### src/rtl/pattern_scan_ctrl.sv
// pattern_scan_ctrl: walks a PW-bit pattern across a latched DW-bit word,
// LSB first, counting matches and recording the lowest matching position.
// Only PW < DW is supported.
//
// state | meaning
// ------+------------------------------------------------------------
// IDLE  | waiting for start; results from the last scan are held
// SCAN  | one window compare per cycle, pos walking upward
// DONE  | single-cycle completion pulse, then back to IDLE
module pattern_scan_ctrl #(
  parameter int DW = 32,
  parameter int PW = 4
) (
  input  logic          i_clk,
  input  logic          i_rst,
  input  logic          i_start,
  input  logic          i_abort,
  input  logic          i_overlap,
  input  logic [DW-1:0] i_data_in,
  input  logic [PW-1:0] i_pat_in,
  output logic          o_busy,
  output logic          o_done,
  output logic [4:0]    o_match_cnt,
  output logic          o_found,
  output logic [4:0]    o_first_pos
);

  localparam int POSW = $clog2(DW + 1);
  localparam logic [POSW:0] LAST_POS = (POSW+1)'(DW - PW);

  typedef enum logic [1:0] {
    ST_IDLE = 2'd0,
    ST_SCAN = 2'd1,
    ST_DONE = 2'd2
  } state_t;

  state_t          r_state;
  state_t          w_state_nxt;

  logic [DW-1:0]   r_data_q;
  logic [PW-1:0]   r_pat_q;
  logic            r_ovl_q;
  logic [POSW-1:0] r_pos;
  logic [4:0]      r_match_cnt;
  logic            r_found;
  logic [4:0]      r_first_pos;

  logic [PW-1:0]   w_window;
  logic            w_hit;
  logic [POSW:0]   w_pos_sum;
  logic            w_last;
  logic            w_accept;

  // Window under test and the position the walk would move to next.
  // A non-overlapping match jumps past the whole matched window.
  assign w_window  = PW'(r_data_q >> r_pos);
  assign w_hit     = (w_window == r_pat_q);
  assign w_pos_sum = {1'b0, r_pos} + ((w_hit && !r_ovl_q) ? (POSW+1)'(PW) : (POSW+1)'(1));
  assign w_last    = (w_pos_sum > LAST_POS);

  // abort masks start so a simultaneous request is dropped.
  assign w_accept  = (r_state == ST_IDLE) && i_start && !i_abort;

  assign o_busy      = (r_state != ST_IDLE);
  assign o_done      = (r_state == ST_DONE);
  assign o_match_cnt = r_match_cnt;
  assign o_found     = r_found;
  assign o_first_pos = r_first_pos;

  // State register with synchronous active-low reset.
  always_ff @(posedge i_clk) begin
    if (!i_rst) begin
      r_state <= ST_IDLE;
    end else begin
      r_state <= w_state_nxt;
    end
  end

  // Next-state decode.
  always_comb begin
    w_state_nxt = r_state;
    case (r_state)
      ST_IDLE: begin
        if (w_accept) begin
          w_state_nxt = ST_SCAN;
        end
      end
      ST_SCAN: begin
        if (i_abort) begin
          w_state_nxt = ST_IDLE;
        end else if (w_last) begin
          w_state_nxt = ST_DONE;
        end
      end
      ST_DONE: begin
        w_state_nxt = ST_IDLE;
      end
      default: begin
        w_state_nxt = ST_IDLE;
      end
    endcase
  end

  // Operand latch, position walk and result accumulation.
  // An aborted cycle does not compare, so partial results stay as they were.
  always_ff @(posedge i_clk) begin
    if (!i_rst) begin
      r_data_q    <= '0;
      r_pat_q     <= '0;
      r_ovl_q     <= 1'b0;
      r_pos       <= '0;
      r_match_cnt <= '0;
      r_found     <= 1'b0;
      r_first_pos <= '0;
    end else if (w_accept) begin
      r_data_q    <= i_data_in;
      r_pat_q     <= i_pat_in;
      r_ovl_q     <= i_overlap;
      r_pos       <= '0;
      r_match_cnt <= '0;
      r_found     <= 1'b0;
      r_first_pos <= '0;
    end else if ((r_state == ST_SCAN) && !i_abort) begin
      r_pos <= w_pos_sum[POSW-1:0];
      if (w_hit) begin
        if (r_match_cnt != 5'd31) begin
          r_match_cnt <= r_match_cnt + 5'd1;
        end
        if (!r_found) begin
          r_found     <= 1'b1;
          r_first_pos <= 5'(r_pos);
        end
      end
    end
  end

endmodule
### config.mk
export PLATFORM = asap7
export DESIGN_NAME = pattern_scan_ctrl
export DESIGN_NICKNAME = d
export VERILOG_FILES = /design/src/rtl/pattern_scan_ctrl.sv
export SDC_FILE = /design/constraint.sdc
export NUM_CORES = 1
export LEC_CHECK = 0
export BUFFER_PORTS_ARGS = -buffer_cell BUFx2_ASAP7_75t_R
export CORE_MARGIN = 1
export CORE_UTILIZATION = 45
export CORNER = TC
export CTS_CLUSTER_SIZE = 14
export DETAILED_ROUTE_END_ITERATION = 6
export HOLD_SLACK_MARGIN = 10.0
export PLACE_DENSITY = 0.67
export SLEW_MARGIN = 30
export SYNTH_ARGS = -nofsm -noshare
export SYNTH_HDL_FRONTEND = slang
export SYNTH_SLANG_ARGS = --single-unit
### constraint.sdc
# times in ps, capacitances in fF
create_clock -name i_clk -period 1020 [get_ports i_clk]
set_input_delay 102 -clock i_clk [delete_from_list [all_inputs] [get_ports i_clk]]
set_output_delay 102 -clock i_clk [all_outputs]
set_load 1 [all_outputs]
Word level (Yosys, flattened, before mapping)
Index checks and enable logic that the tools add are counted.
- add/subtract/negate cells: 2
- magnitude comparators: 1
- eq/ne operators: 6
- shift operators: 1
- multiplexer cells: 5
- bitwise gates (word level): 2
- reduce and logical (&&, ||, !) cells: 13
- operators with widths (kind ; count):
    32-bit by 6-bit right shift with 4-bit output ; 1
    6-bit by 3-bit adder with 7-bit output ; 1
    7-bit by 5-bit > comparator with 1-bit output (second input constant) ; 1
    2-bit two-way mux ; 3
    3-bit AND reduction ; 2
    5-bit by 1-bit adder with 5-bit output (second input constant) ; 1
    5-bit != test (second input constant) ; 1
    4-bit == test ; 1
    1-bit logical AND ; 4
    2-bit case mux with 2 select lines ; 1
    2-bit AND reduction ; 2
    3-bit two-way mux ; 1
    3-bit != test (second input constant) ; 1
    2-bit by 1-bit == test with 1-bit output (second input constant) ; 1
    2-bit == test (second input constant) ; 1
    1-bit logical NOT ; 2
    2-bit logical NOT ; 1
    2-bit != test (second input constant) ; 1
    1-bit inverter ; 2
    2-bit nonzero test ; 1
    2-bit OR reduction ; 1
- flip-flop bits (word level): 56
- logic and storage cells: 38

Logic depth before layout (Yosys ltp)
Gate-level depths: netlist of the first run.
- depth in word-level cells: 9
- mapped depth: 13
- gate-level depth less buffers: 10

Least setup slack after synthesis of the first run
OpenSTA, ideal clock, no wires.
- kind: flip-flop to flip-flop
- start point: reg r_pos[0]
- end point: reg r_match_cnt[3], in the netlist o_match_cnt[3]
- library setup time: 20.1 ps
- arrival time: 399.0 ps
- path slack: 600.8 ps
- cell stages (with the launch flop): 14
- clock period less this slack: 419.2 ps
- path through: DFFHQNx1 -> BUFx6f -> BUFx12f -> NAND2x1 -> OA211x2 -> AO21x1 -> AO21x1 -> OA211x2 -> OA21x2 -> OR4x1 -> OR5x1 -> BUFx3 -> OAI21x1 -> AND3x2
- longest elaborated chain between the ends: 3
- RTL lines (element ; RTL line ; source):
    start: declaration ; 43 ; logic [POSW-1:0] r_pos;
    start signal: assignment ; 124 ; r_pos <= w_pos_sum[POSW-1:0];
    32-bit by 6-bit right shift with 4-bit output ; 56 ; assign w_window = PW'(r_data_q >> r_pos);
    4-bit == test ; 57 ; assign w_hit = (w_window == r_pat_q);
    3-bit AND reduction (no source line) ; n/a ;
    end signal: assignment ; 127 ; r_match_cnt <= r_match_cnt + 5'd1;
    end: declaration ; 44 ; logic [4:0] r_match_cnt;
Every way passes these cells.
A chain may end at the register's enable or synchronous reset.

Final worst setup path of the first run
- start point: reg r_pos[0]
- end point: reg r_first_pos[3], in the netlist o_first_pos[3]
- longest elaborated chain between the ends: 3
- RTL lines (element ; RTL line ; source):
    32-bit by 6-bit right shift with 4-bit output ; 56 ;
    4-bit == test ; 57 ;
    3-bit AND reduction (no source line) ; n/a ;
    end signal: assignment ; 131 ; r_first_pos <= 5'(r_pos);
    end: declaration ; 46 ; logic [4:0] r_first_pos;
Every way passes these cells.

==> impl_metrics.yaml, run 1 <==
clocking:
  cts.clk_slew.worst_paths_ps: 54
  clk_path_buf_depth: 2
  cts_root_buffer: "BUFx2"
  clock_latency_ps: 63
  cts_max_level: 2
  cts_tree: "done"
  clock_sinks: 56
  cts_made_buffers: 5
  cts_resized: 0
  cts_hold_buf: 0
  cts_setup_buffers: 0
power_and_ir_drop:
  power_switching_mw: 0.03991
  p_int_mw: 0.09136
  p_seq_share_pct: 55.9
  powerDensity_nw_per_um2: 2411
  p_clk_share_pct: 22.0
  p_comb_share_pct: 22.1
  power.leakage_nw: 48.59
  swShare_pct: 30.39
  ir_worst_vdd_v: 0.0007080
  finalPower_mw: 0.1313
die:
  die_y_um: 12.58
  die-area_um2: 158.4
  ios: 54
  num_rows: 38
  die_w_um: 12.58
  core-area_um2: 108.0
  initial_utilization_pct: 46.67
timing:
  tns_ps: 0
  min_period_over_period_pct: 58.60
  relSlewSlack_pct: 35.19
  worst_slew_pin_slew_ps: 207.4
  maxSlewViolCount: 0
  hold_ws_ps: 53.26
  hold_violations: 0
  period_minus_slack_ps: 597.7
  max_freq_mhz: 1673
  setup_viol_count_final: 0
  fin_skew_ps: 6.383
  rsz0062_at_grt: "false"
  setup_ws_ps: 422.3
global_route:
  grt_pass1_wl_um: 1550
  grt_pass1_vias: 3433
  grt_max_degree: 78
  grt-ovfl-total: 0
  grt_usage_pct: 7.143
detailed_routing:
  route.detailed.drc: 0
  routed_wl_um: 932
  drtIter0Drc: 128
  wl_per_cell_um: 1.842
  via_per_inst: 7.209
  drtPass1Iterations: 6
  final_antenna_net_count: 0
  vias: 3648
cells_and_area:
  post_route_cells_drive_above_1_share_pct: 43.49
  n_fill_cell: 571
  area_delta_synth_final_pct: 8.039
  stdcell_count: 506
  diodes: 0
  nets: 470
worst_setup_path:
  r2r_setup_slack_ps: 422
  critPathRequiredTime_ps: 1071
  worstPathArrival_ps: 649
  reg2reg_from: "r_pos[0]"
  critPathLaunchType: "flip-flop"
  r2r_end: "o_first_pos[3]"
  critical_path_class: "flip-flop to flip-flop"
  rr_worst_depth: 10
  crit_path_end_kind: "flip-flop"
  cp_max_fo: 54
yosys:
  yosys-top-cells-count: "OA211x2, NAND2x1, DFFHQNx1, INVx1, AND2x2"
  yosysMostFrequentCell: "OA211x2"
  yosysTopAreaCellShare_pct: 32.39
  synth_cell_types: 36
  async_flop_share_pct: 0
  yosysWarningCount: 1
  synth_top_area_cell: "DFFHQNx1"
  ys_ff_latch: 56
  seq_area_frac_synth_pct: 32.39
  syn_nets: 443
  syn_inst: 402
  synthTopCellsByArea: "DFFHQNx1, OA211x2, NAND2x1"
  synthFlopType: "DFFHQNx1"
  netlist_area_um2: 50.42
  avgSynthCellArea_um2: 0.1254
run_status:
  outcome: "finished clean"
place:
  pre_cts_ws_ps: 430.5
  place_congestion: 0.5935
  io_buffers: 53
  dpl.hpwl_um: 687
  dp_cells: 498
flow_run:
  drv_cap: 0
hold_path:
  hold_start: "o_found"
  holdPathEnd: "o_found"
  holdPathStages: 1
  hold_path_class: "flip-flop to flip-flop"
[final cells by class]
type                    instances  area (um2)  share of cell area [%]
multi-input cells             276       29.45                   54.07
flip-flops and latches         56       16.34                   30.01
repair buffers                 54       4.010                   7.361
well taps                      76       2.216                   4.069
inverters                      36       1.618                   2.971
clock inverters                 3      0.4666                  0.8565
clock buffers                   5      0.3645                  0.6692
[sequential cells by signal, summed over array words and instances, names as in the netlist]
register and count:
r_pos 6, o_found 1, r_pat_q 4, r_data_q 32
o_match_cnt 5, r_ovl_q 1, r_state 2, o_first_pos 5
[routing by layer]
layer | global-route usage, % | wire [um] | vias to the layer above
M2 | 16.44 | 377 | 1924
M5 | 2.214 | 35 | 0
M3 | 14.18 | 446 | 209
M6 | 0 | 0 | 0
M4 | 1.972 | 73 | 40
M7 | 0 | 0 | -
M1 | - | - | 1475
[how the worst max path moves through the flow]
| stage | startpoint | end | slack [ps] | cells past startpoint |
|---|---|---|---|---|
| floorplan | r_pos[0] | o_match_cnt[3] | 601 | 13 |
| global placement | r_pos[0] | o_first_pos[0] | 435 | 10 |
| detailed placement | r_pos[0] | o_first_pos[3] | 431 | 10 |
| CTS | r_pos[0] | o_first_pos[3] | 424 | 10 |
| global route | r_pos[0] | o_first_pos[3] | 404 | 10 |
| finish | r_pos[0] | o_first_pos[3] | 422 | 10 |
[power by group through the flow]
stage	Clock, mW	Sequential, mW	Combinational (mW)
global route	0.0311	0.0739	0.0306
CTS	0.0293	0.0735	0.0290
global placement	0	0.0764	0.0286
floorplan	0	0.0751	0.0262
finish	0.0289	0.0734	0.0290
detailed placement	0	0.0764	0.0289
[worst max-delay path, stage by stage (launching register included)]
cell and delay, ps:
DFFHQNx2 147, INVx2 95, OA211x2 76, OA21x2 26
OA221x2 33, OA31x2 25, XNOR2x2 28, OR2x2 27
OR4x1 66, NAND2x1 21, OA211x2 29
[logic make-up (layout without fill, tap and decap cells)]
| kind of cell | count (synthesis) | after routing | share of synthesized area [%] |
|---|---|---|---|
| AOI/OAI and AO/OA | 147 | 147 | 34.67 |
| xor gates and xnor gates | 4 | 4 | 1.301 |
| buffers and inverters | 70 | 98 | 9.196 |
| DFF | 56 | 56 | 32.39 |
| and+or+nand+nor | 125 | 125 | 22.44 |
[stage by stage]
stage / cell area, um2 / utilization, %
3_3_place_gp: 53.64 / 49.65
6_report: 54.47 / 50.42
2_1_floorplan: 50.42 / -
4_1_cts: 54.47 / 50.42
5_1_grt: 54.47 / 50.42
3_5_place_dp: 53.64 / 49.65
[cell usage in the layout (no fill, tap or decap)]
cell type     instances
AND2x2               23
OA221x2               2
OA22x2                1
OAI21x1               7
AND3x1                6
DFFHQNx2              1
OA31x2                2
INVx1                34
BUFx2                58
BUFx6f                1
AND2x4                1
CKINVDCx5p33          1
AO22x1                3
AO32x1                4
XNOR2x1               1
OA211x2              68
NAND2x1              64
AND3x2                1
OR3x1                 9
OA21x2               18
DFFHQNx1             55
INVx2                 1
OR4x1                 3
AOI221x1              1
INVx3                 3
OAI22x1               1
OR5x1                 1
AO221x1              11
AO21x1               12
AND4x1                1
OR2x2                 3
NOR2x1               10
AOI21x1              17
NOR3x1                3
XNOR2x2               3
No activity file was read; power rests on OpenSTA's default activity.
==> run 2: changes to the inputs <==
--- a/config.mk
+++ b/config.mk
@@ -12,7 +12,7 @@
 export CTS_CLUSTER_SIZE = 14
 export DETAILED_ROUTE_END_ITERATION = 6
 export HOLD_SLACK_MARGIN = 10.0
-export PLACE_DENSITY = 0.67
+export PLACE_DENSITY = 0.69
 export SLEW_MARGIN = 30
 export SYNTH_ARGS = -nofsm -noshare
 export SYNTH_HDL_FRONTEND = slang
==> constraint.sdc (replaced) <==
# times in ps, capacitances in fF
create_clock -name i_clk -period 480 [get_ports i_clk]
set_input_delay 48 -clock i_clk [delete_from_list [all_inputs] [get_ports i_clk]]
set_output_delay 48 -clock i_clk [all_outputs]
set_load 1 [all_outputs]
==> run 2 against run 1 <==
Routed wire length grew 4.2%. Power increased by 120%. Clock skew shrank 0.051 ps. Non-clock buffer count up 47. Critical path depth increased by 1. Register-to-register slack got worse by 410 ps. Die area stayed put. Critical endpoint is now o_match_cnt[4].
==> impl_metrics.yaml, run 2 (synthesis results as in run 1) <==
global_route:
  grt_usage_pct: 7.206
  grt_pass1_vias: 3308
  grt_max_degree: 78
  grt-ovfl-total: 0
  grt_pass1_wl_um: 1549
timing:
  period_minus_slack_ps: 463.7
  relSlewSlack_pct: 60.48
  setup_ws_ps: 16.35
  setup_viol_count_final: 0
  fin_skew_ps: 6.332
  min_period_over_period_pct: 96.59
  worst_slew_pin_slew_ps: 126.5
  max_freq_mhz: 2157
  rsz0062_at_grt: "false"
  hold_violations: 0
  tns_ps: 0
  maxSlewViolCount: 0
flow_run:
  drv_cap: 0
detailed_routing:
  final_antenna_net_count: 0
  route.detailed.drc: 0
  drtIter0Drc: 127
  routed_wl_um: 971
  via_per_inst: 6.882
  wl_per_cell_um: 1.756
  vias: 3806
  drtPass1Iterations: 4
die:
  num_rows: 38
  core-area_um2: 108.0
  die_w_um: 12.58
  initial_utilization_pct: 46.67
  ios: 54
  die-area_um2: 158.4
  die_y_um: 12.58
worst_setup_path:
  critPathLaunchType: "flip-flop"
  critPathRequiredTime_ps: 527
  cp_max_fo: 20
  worstSetupStartpoint: "r_pos[0]"
  critical_path_class: "flip-flop to flip-flop"
  worstPathArrival_ps: 511
  reg2reg_from: "r_pos[0]"
  crit_path_end_kind: "flip-flop"
power_and_ir_drop:
  powerDensity_nw_per_um2: 4891
  power.leakage_nw: 53.64
  ir_worst_vdd_v: 0.001907
place:
  dpl.hpwl_um: 713.5
  place_congestion: 0.6405
  pre_cts_ws_ps: 25.17
  io_buffers: 53
hold_path:
  hold_path_class: "input pin to flip-flop"
  hold_start: "i_pat_in[0]"
cells_and_area:
  largest_reg_flops: 32
  layout_commonest_cell: "BUFx2"
  diodes: 0
  layout_common_cells: "BUFx2, OA211x2, NAND2x1"
  top_register: "r_data_q"
  top_regs: "r_data_q x32, r_pos x6"
  post_route_cells_drive_above_1_share_pct: 49.06
  n_fill_cell: 577
  area_delta_synth_final_pct: 15.07
  nets: 517
clocking:
  cts.clk_slew.worst_paths_ps: 49
  clk_path_buf_depth: 2
  cts_root_buffer: "BUFx2"
  cts_made_buffers: 5
  cts_max_level: 2
  clock_sinks: 56
  cts_hold_buf: 0
  clock_latency_ps: 60
  cts_setup_buffers: 0
  cts_tree: "done"
  cts_resized: 0
run_status:
  outcome: "finished clean"
run 2: cell count changes in the layout (fill, tap and decap cells not counted), sizes merged:
cell	change
CKINVDC	-1
BUF	+50
INV	-2
run 2: power breakdown:
part           internal [mW]  switching (mW)
Sequential             0.146         0.00818
Clock                 0.0185          0.0417
Combinational         0.0378          0.0312
run 2: worst max-delay path, cell delays in order, from the launching register on:
cell,delay [ps]
DFFHQNx2,77
BUFx3,41
AND2x2,32
AOI21x1,14
AO221x1,30
NOR2x1,15
OR4x1,44
AND3x1,21
OR4x1,50
OR5x1,75
OA21x2,37
NOR2x1,10
run 2: stage by stage:
step	instance area [um2]	instances	utilization (%)	hold slack, ps	total power [mW]
CTS	55.32	516	51.20	10.25	0.2798
detailed placement	54.69	508	50.62	54.08	0.2248
global route	58.01	553	53.70	24.37	0.2926
floorplan	50.42	402	-	52.02	0.2153
global placement	54.69	508	50.62	53.52	0.2243
finish	58.01	553	53.70	28.30	0.2838
run 2: area by class of cell:
type	instances	area, um2	area share, %
Clock buffer	8	0.6269	1.081
Inverter	36	1.618	2.790
Timing Repair Buffer	101	7.757	13.37
Tap cell	76	2.216	3.820
Multi-Input combinational cell	276	29.45	50.77
Sequential cell	56	16.34	28.17
run 2: layer usage:
metal / track usage, % / part of all wire (%) / wire (um) / up-vias
M7: 0 / 0 / 0 / -
M6: 0 / 0 / 0 / 0
M5: 1.781 / 3.0 / 29 / 0
M4: 2.367 / 8.2 / 80 / 37
M3: 13.20 / 47 / 458 / 194
M2: 17.98 / 42 / 404 / 2006
M1: - / - / - / 1569
run 2: worst paths after layout:
path,cells after the start,to,slack [ps]
hold / removal,3,r_pat_q[0],28
setup / recovery,11,o_match_cnt[4],16
setup reg to reg,11,o_match_cnt[4],16
hold reg to reg,1,o_found,54
==> run 3: changes to the inputs <==
--- a/config.mk
+++ b/config.mk
@@ -9,10 +9,12 @@
 export CORE_MARGIN = 1
 export CORE_UTILIZATION = 45
 export CORNER = TC
+export CTS_BUF_LIST = BUFx16f_ASAP7_75t_R
 export CTS_CLUSTER_SIZE = 14
 export DETAILED_ROUTE_END_ITERATION = 6
 export HOLD_SLACK_MARGIN = 10.0
 export PLACE_DENSITY = 0.69
+export REMOVE_ABC_BUFFERS = 1
 export SLEW_MARGIN = 30
 export SYNTH_ARGS = -nofsm -noshare
 export SYNTH_HDL_FRONTEND = slang
==> run 3 against run 2 <==
Power is 21% higher. Sequential power hardly changed. Die area stayed put. Routed wire length is 7.2% lower. Sequential share of layout area is 1.0 points higher. Largest cell class unchanged. Combinational power is 7.2% lower. Final area is 3.4% lower. Critical endpoint is now o_first_pos[1]. Clock skew is 3.1 ps lower. First-iteration DRC count is 7.9% lower. Clock power is 100% higher.
==> impl_metrics.yaml, run 3 (synthesis results as in run 1) <==
place:
  io_buffers: 53
  place_congestion: 0.5567
  dp_cells: 504
  dpl.hpwl_um: 671.3
detailed_routing:
  routed_wl_um: 901
  drtIter0Drc: 117
  vias: 3600
  route.detailed.drc: 0
  drtPass1Iterations: 4
  via_per_inst: 7.031
  wl_per_cell_um: 1.760
  final_antenna_net_count: 0
timing:
  fin_skew_ps: 3.186
  max_freq_mhz: 2141
  hold_violations: 0
  period_minus_slack_ps: 467.1
  relSlewSlack_pct: 15.96
  setup_viol_count_final: 0
  min_period_over_period_pct: 97.32
  maxSlewViolCount: 0
  worst_slew_pin_slew_ps: 268.9
  rsz0062_at_grt: "false"
cells_and_area:
  area_delta_synth_final_pct: 11.13
  nets: 476
  top_regs: "r_data_q x32, r_pos x6"
  largest_reg_flops: 32
  stdcell_count: 512
  n_fill_cell: 584
  top_register: "r_data_q"
  layout_common_cells: "OA211x2, NAND2x1, DFFHQNx1"
  layout_commonest_cell: "OA211x2"
  diodes: 0
  post_route_cells_drive_above_1_share_pct: 43.81
clocking:
  clock_latency_ps: 42
  cts_max_level: 2
  cts_hold_buf: 0
  clock_sinks: 56
  cts_made_buffers: 5
  clk_path_buf_depth: 2
  cts_tree: "done"
  cts_resized: 0
  cts_root_buffer: "BUFx16f"
  cts_setup_buffers: 0
  cts.clk_slew.worst_paths_ps: 13
power_and_ir_drop:
  swShare_pct: 25.25
  p_clk_share_pct: 35.7
  p_comb_share_pct: 18.6
  ir_worst_vdd_v: 0.002580
  p_int_mw: 0.2569
  power.leakage_nw: 52.21
  powerDensity_nw_per_um2: 6135
  power_switching_mw: 0.08680
  p_seq_share_pct: 45.7
  finalPower_mw: 0.3438
global_route:
  grt_usage_pct: 6.953
  grtUsagem4_pct: 2.416
  grt-ovfl-total: 0
  grt_max_degree: 78
  grt_pass1_vias: 3349
  global_route.peak_usage_layer: "M2"
  grt_util_m3_pct: 13.24
  grtUsagem2_pct: 16.32
  grt_pass1_wl_um: 1504
hold_path:
  hold_start: "i_data_in[16]"
  hold_path_class: "input pin to flip-flop"
worst_setup_path:
  critPathLaunchType: "flip-flop"
  crit_path_end_kind: "flip-flop"
  worstPathArrival_ps: 495
  cp_max_fo: 12
  reg2reg_from: "r_pos[2]"
  critPathRequiredTime_ps: 508
  worstSetupStartpoint: "r_pos[2]"
  critical_path_class: "flip-flop to flip-flop"
die:
  num_rows: 38
  die_y_um: 12.58
  die-area_um2: 158.4
  core-area_um2: 108.0
  initial_utilization_pct: 46.67
  ios: 54
  die_w_um: 12.58
flow_run:
  drv_cap: 0
run_status:
  outcome: "finished clean"
run 3: cell count changes in the layout (fill, tap and decap cells not counted):
cell | previous run | this run
BUFx10 | 1 | 0
BUFx6f | 2 | 3
BUFx4f | 1 | 0
BUFx3 | 8 | 4
BUFx16f | 0 | 5
INVx2 | 1 | 2
INVx1 | 34 | 36
BUFx2 | 97 | 53
run 3: cell type report:
class                           instances  area, um2  share of cell area (%)
Multi-Input combinational cell        276      29.45                   52.56
Sequential cell                        56      16.34                   29.17
Timing Repair Buffer                   60      4.651                   8.301
Tap cell                               76      2.216                   3.955
Inverter                               36      1.618                   2.888
Clock buffer                            5      1.604                   2.862
Clock inverter                          3     0.1458                  0.2602
run 3: worst paths after layout:
path,to,slack [ps],depth (start not counted)
hold / removal,r_data_q[16],38,2
hold reg to reg,o_found,54,1
setup / recovery,o_first_pos[1],13,10
setup reg to reg,o_first_pos[1],13,10
run 3: per-layer routing:
layer	part of all wire [%]	routed length [um]
M2	41	372
M3	47	426
M4	7.9	71
M5	3.3	30
M6	0	0
M7	0	0
run 3: metrics by stage:
| step | setup WS, ps | utilization, % | hold WS, ps | setup TNS, ps | cell area, um2 |
|---|---|---|---|---|---|
| 3_5_place_dp | 15.13 | 50.24 | 53.87 | 0 | 54.28 |
| 3_3_place_gp | 21.55 | 50.24 | 53.70 | 0 | 54.28 |
| 6_report | 12.86 | 51.86 | 38.10 | 0 | 56.03 |
| 5_1_grt | 0.7844 | 51.86 | 35.77 | 0 | 56.03 |
| 4_1_cts | 19.29 | 51.86 | 37.73 | 0 | 56.03 |
| 2_1_floorplan | -156.0 | - | 51.74 | -2622 | 47.40 |
run 3: power by group through the flow:
stage | clock, mW | sequential (mW) | combinational (mW)
floorplan | 0 | 0.161 | 0.0517
global placement | 0 | 0.161 | 0.0630
detailed placement | 0 | 0.161 | 0.0632
CTS | 0.124 | 0.157 | 0.0635
global route | 0.128 | 0.158 | 0.0668
finish | 0.123 | 0.157 | 0.0640
run 3: worst max-delay path, cell delays in order, from the launching register on:
cell	delay, ps
DFFHQNx1	94
NOR2x1	59
OA211x2	57
AO21x1	23
OA21x2	24
OA31x2	24
XNOR2x2	28
OR2x2	26
OR4x1	66
NAND2x1	21
OA211x2	29
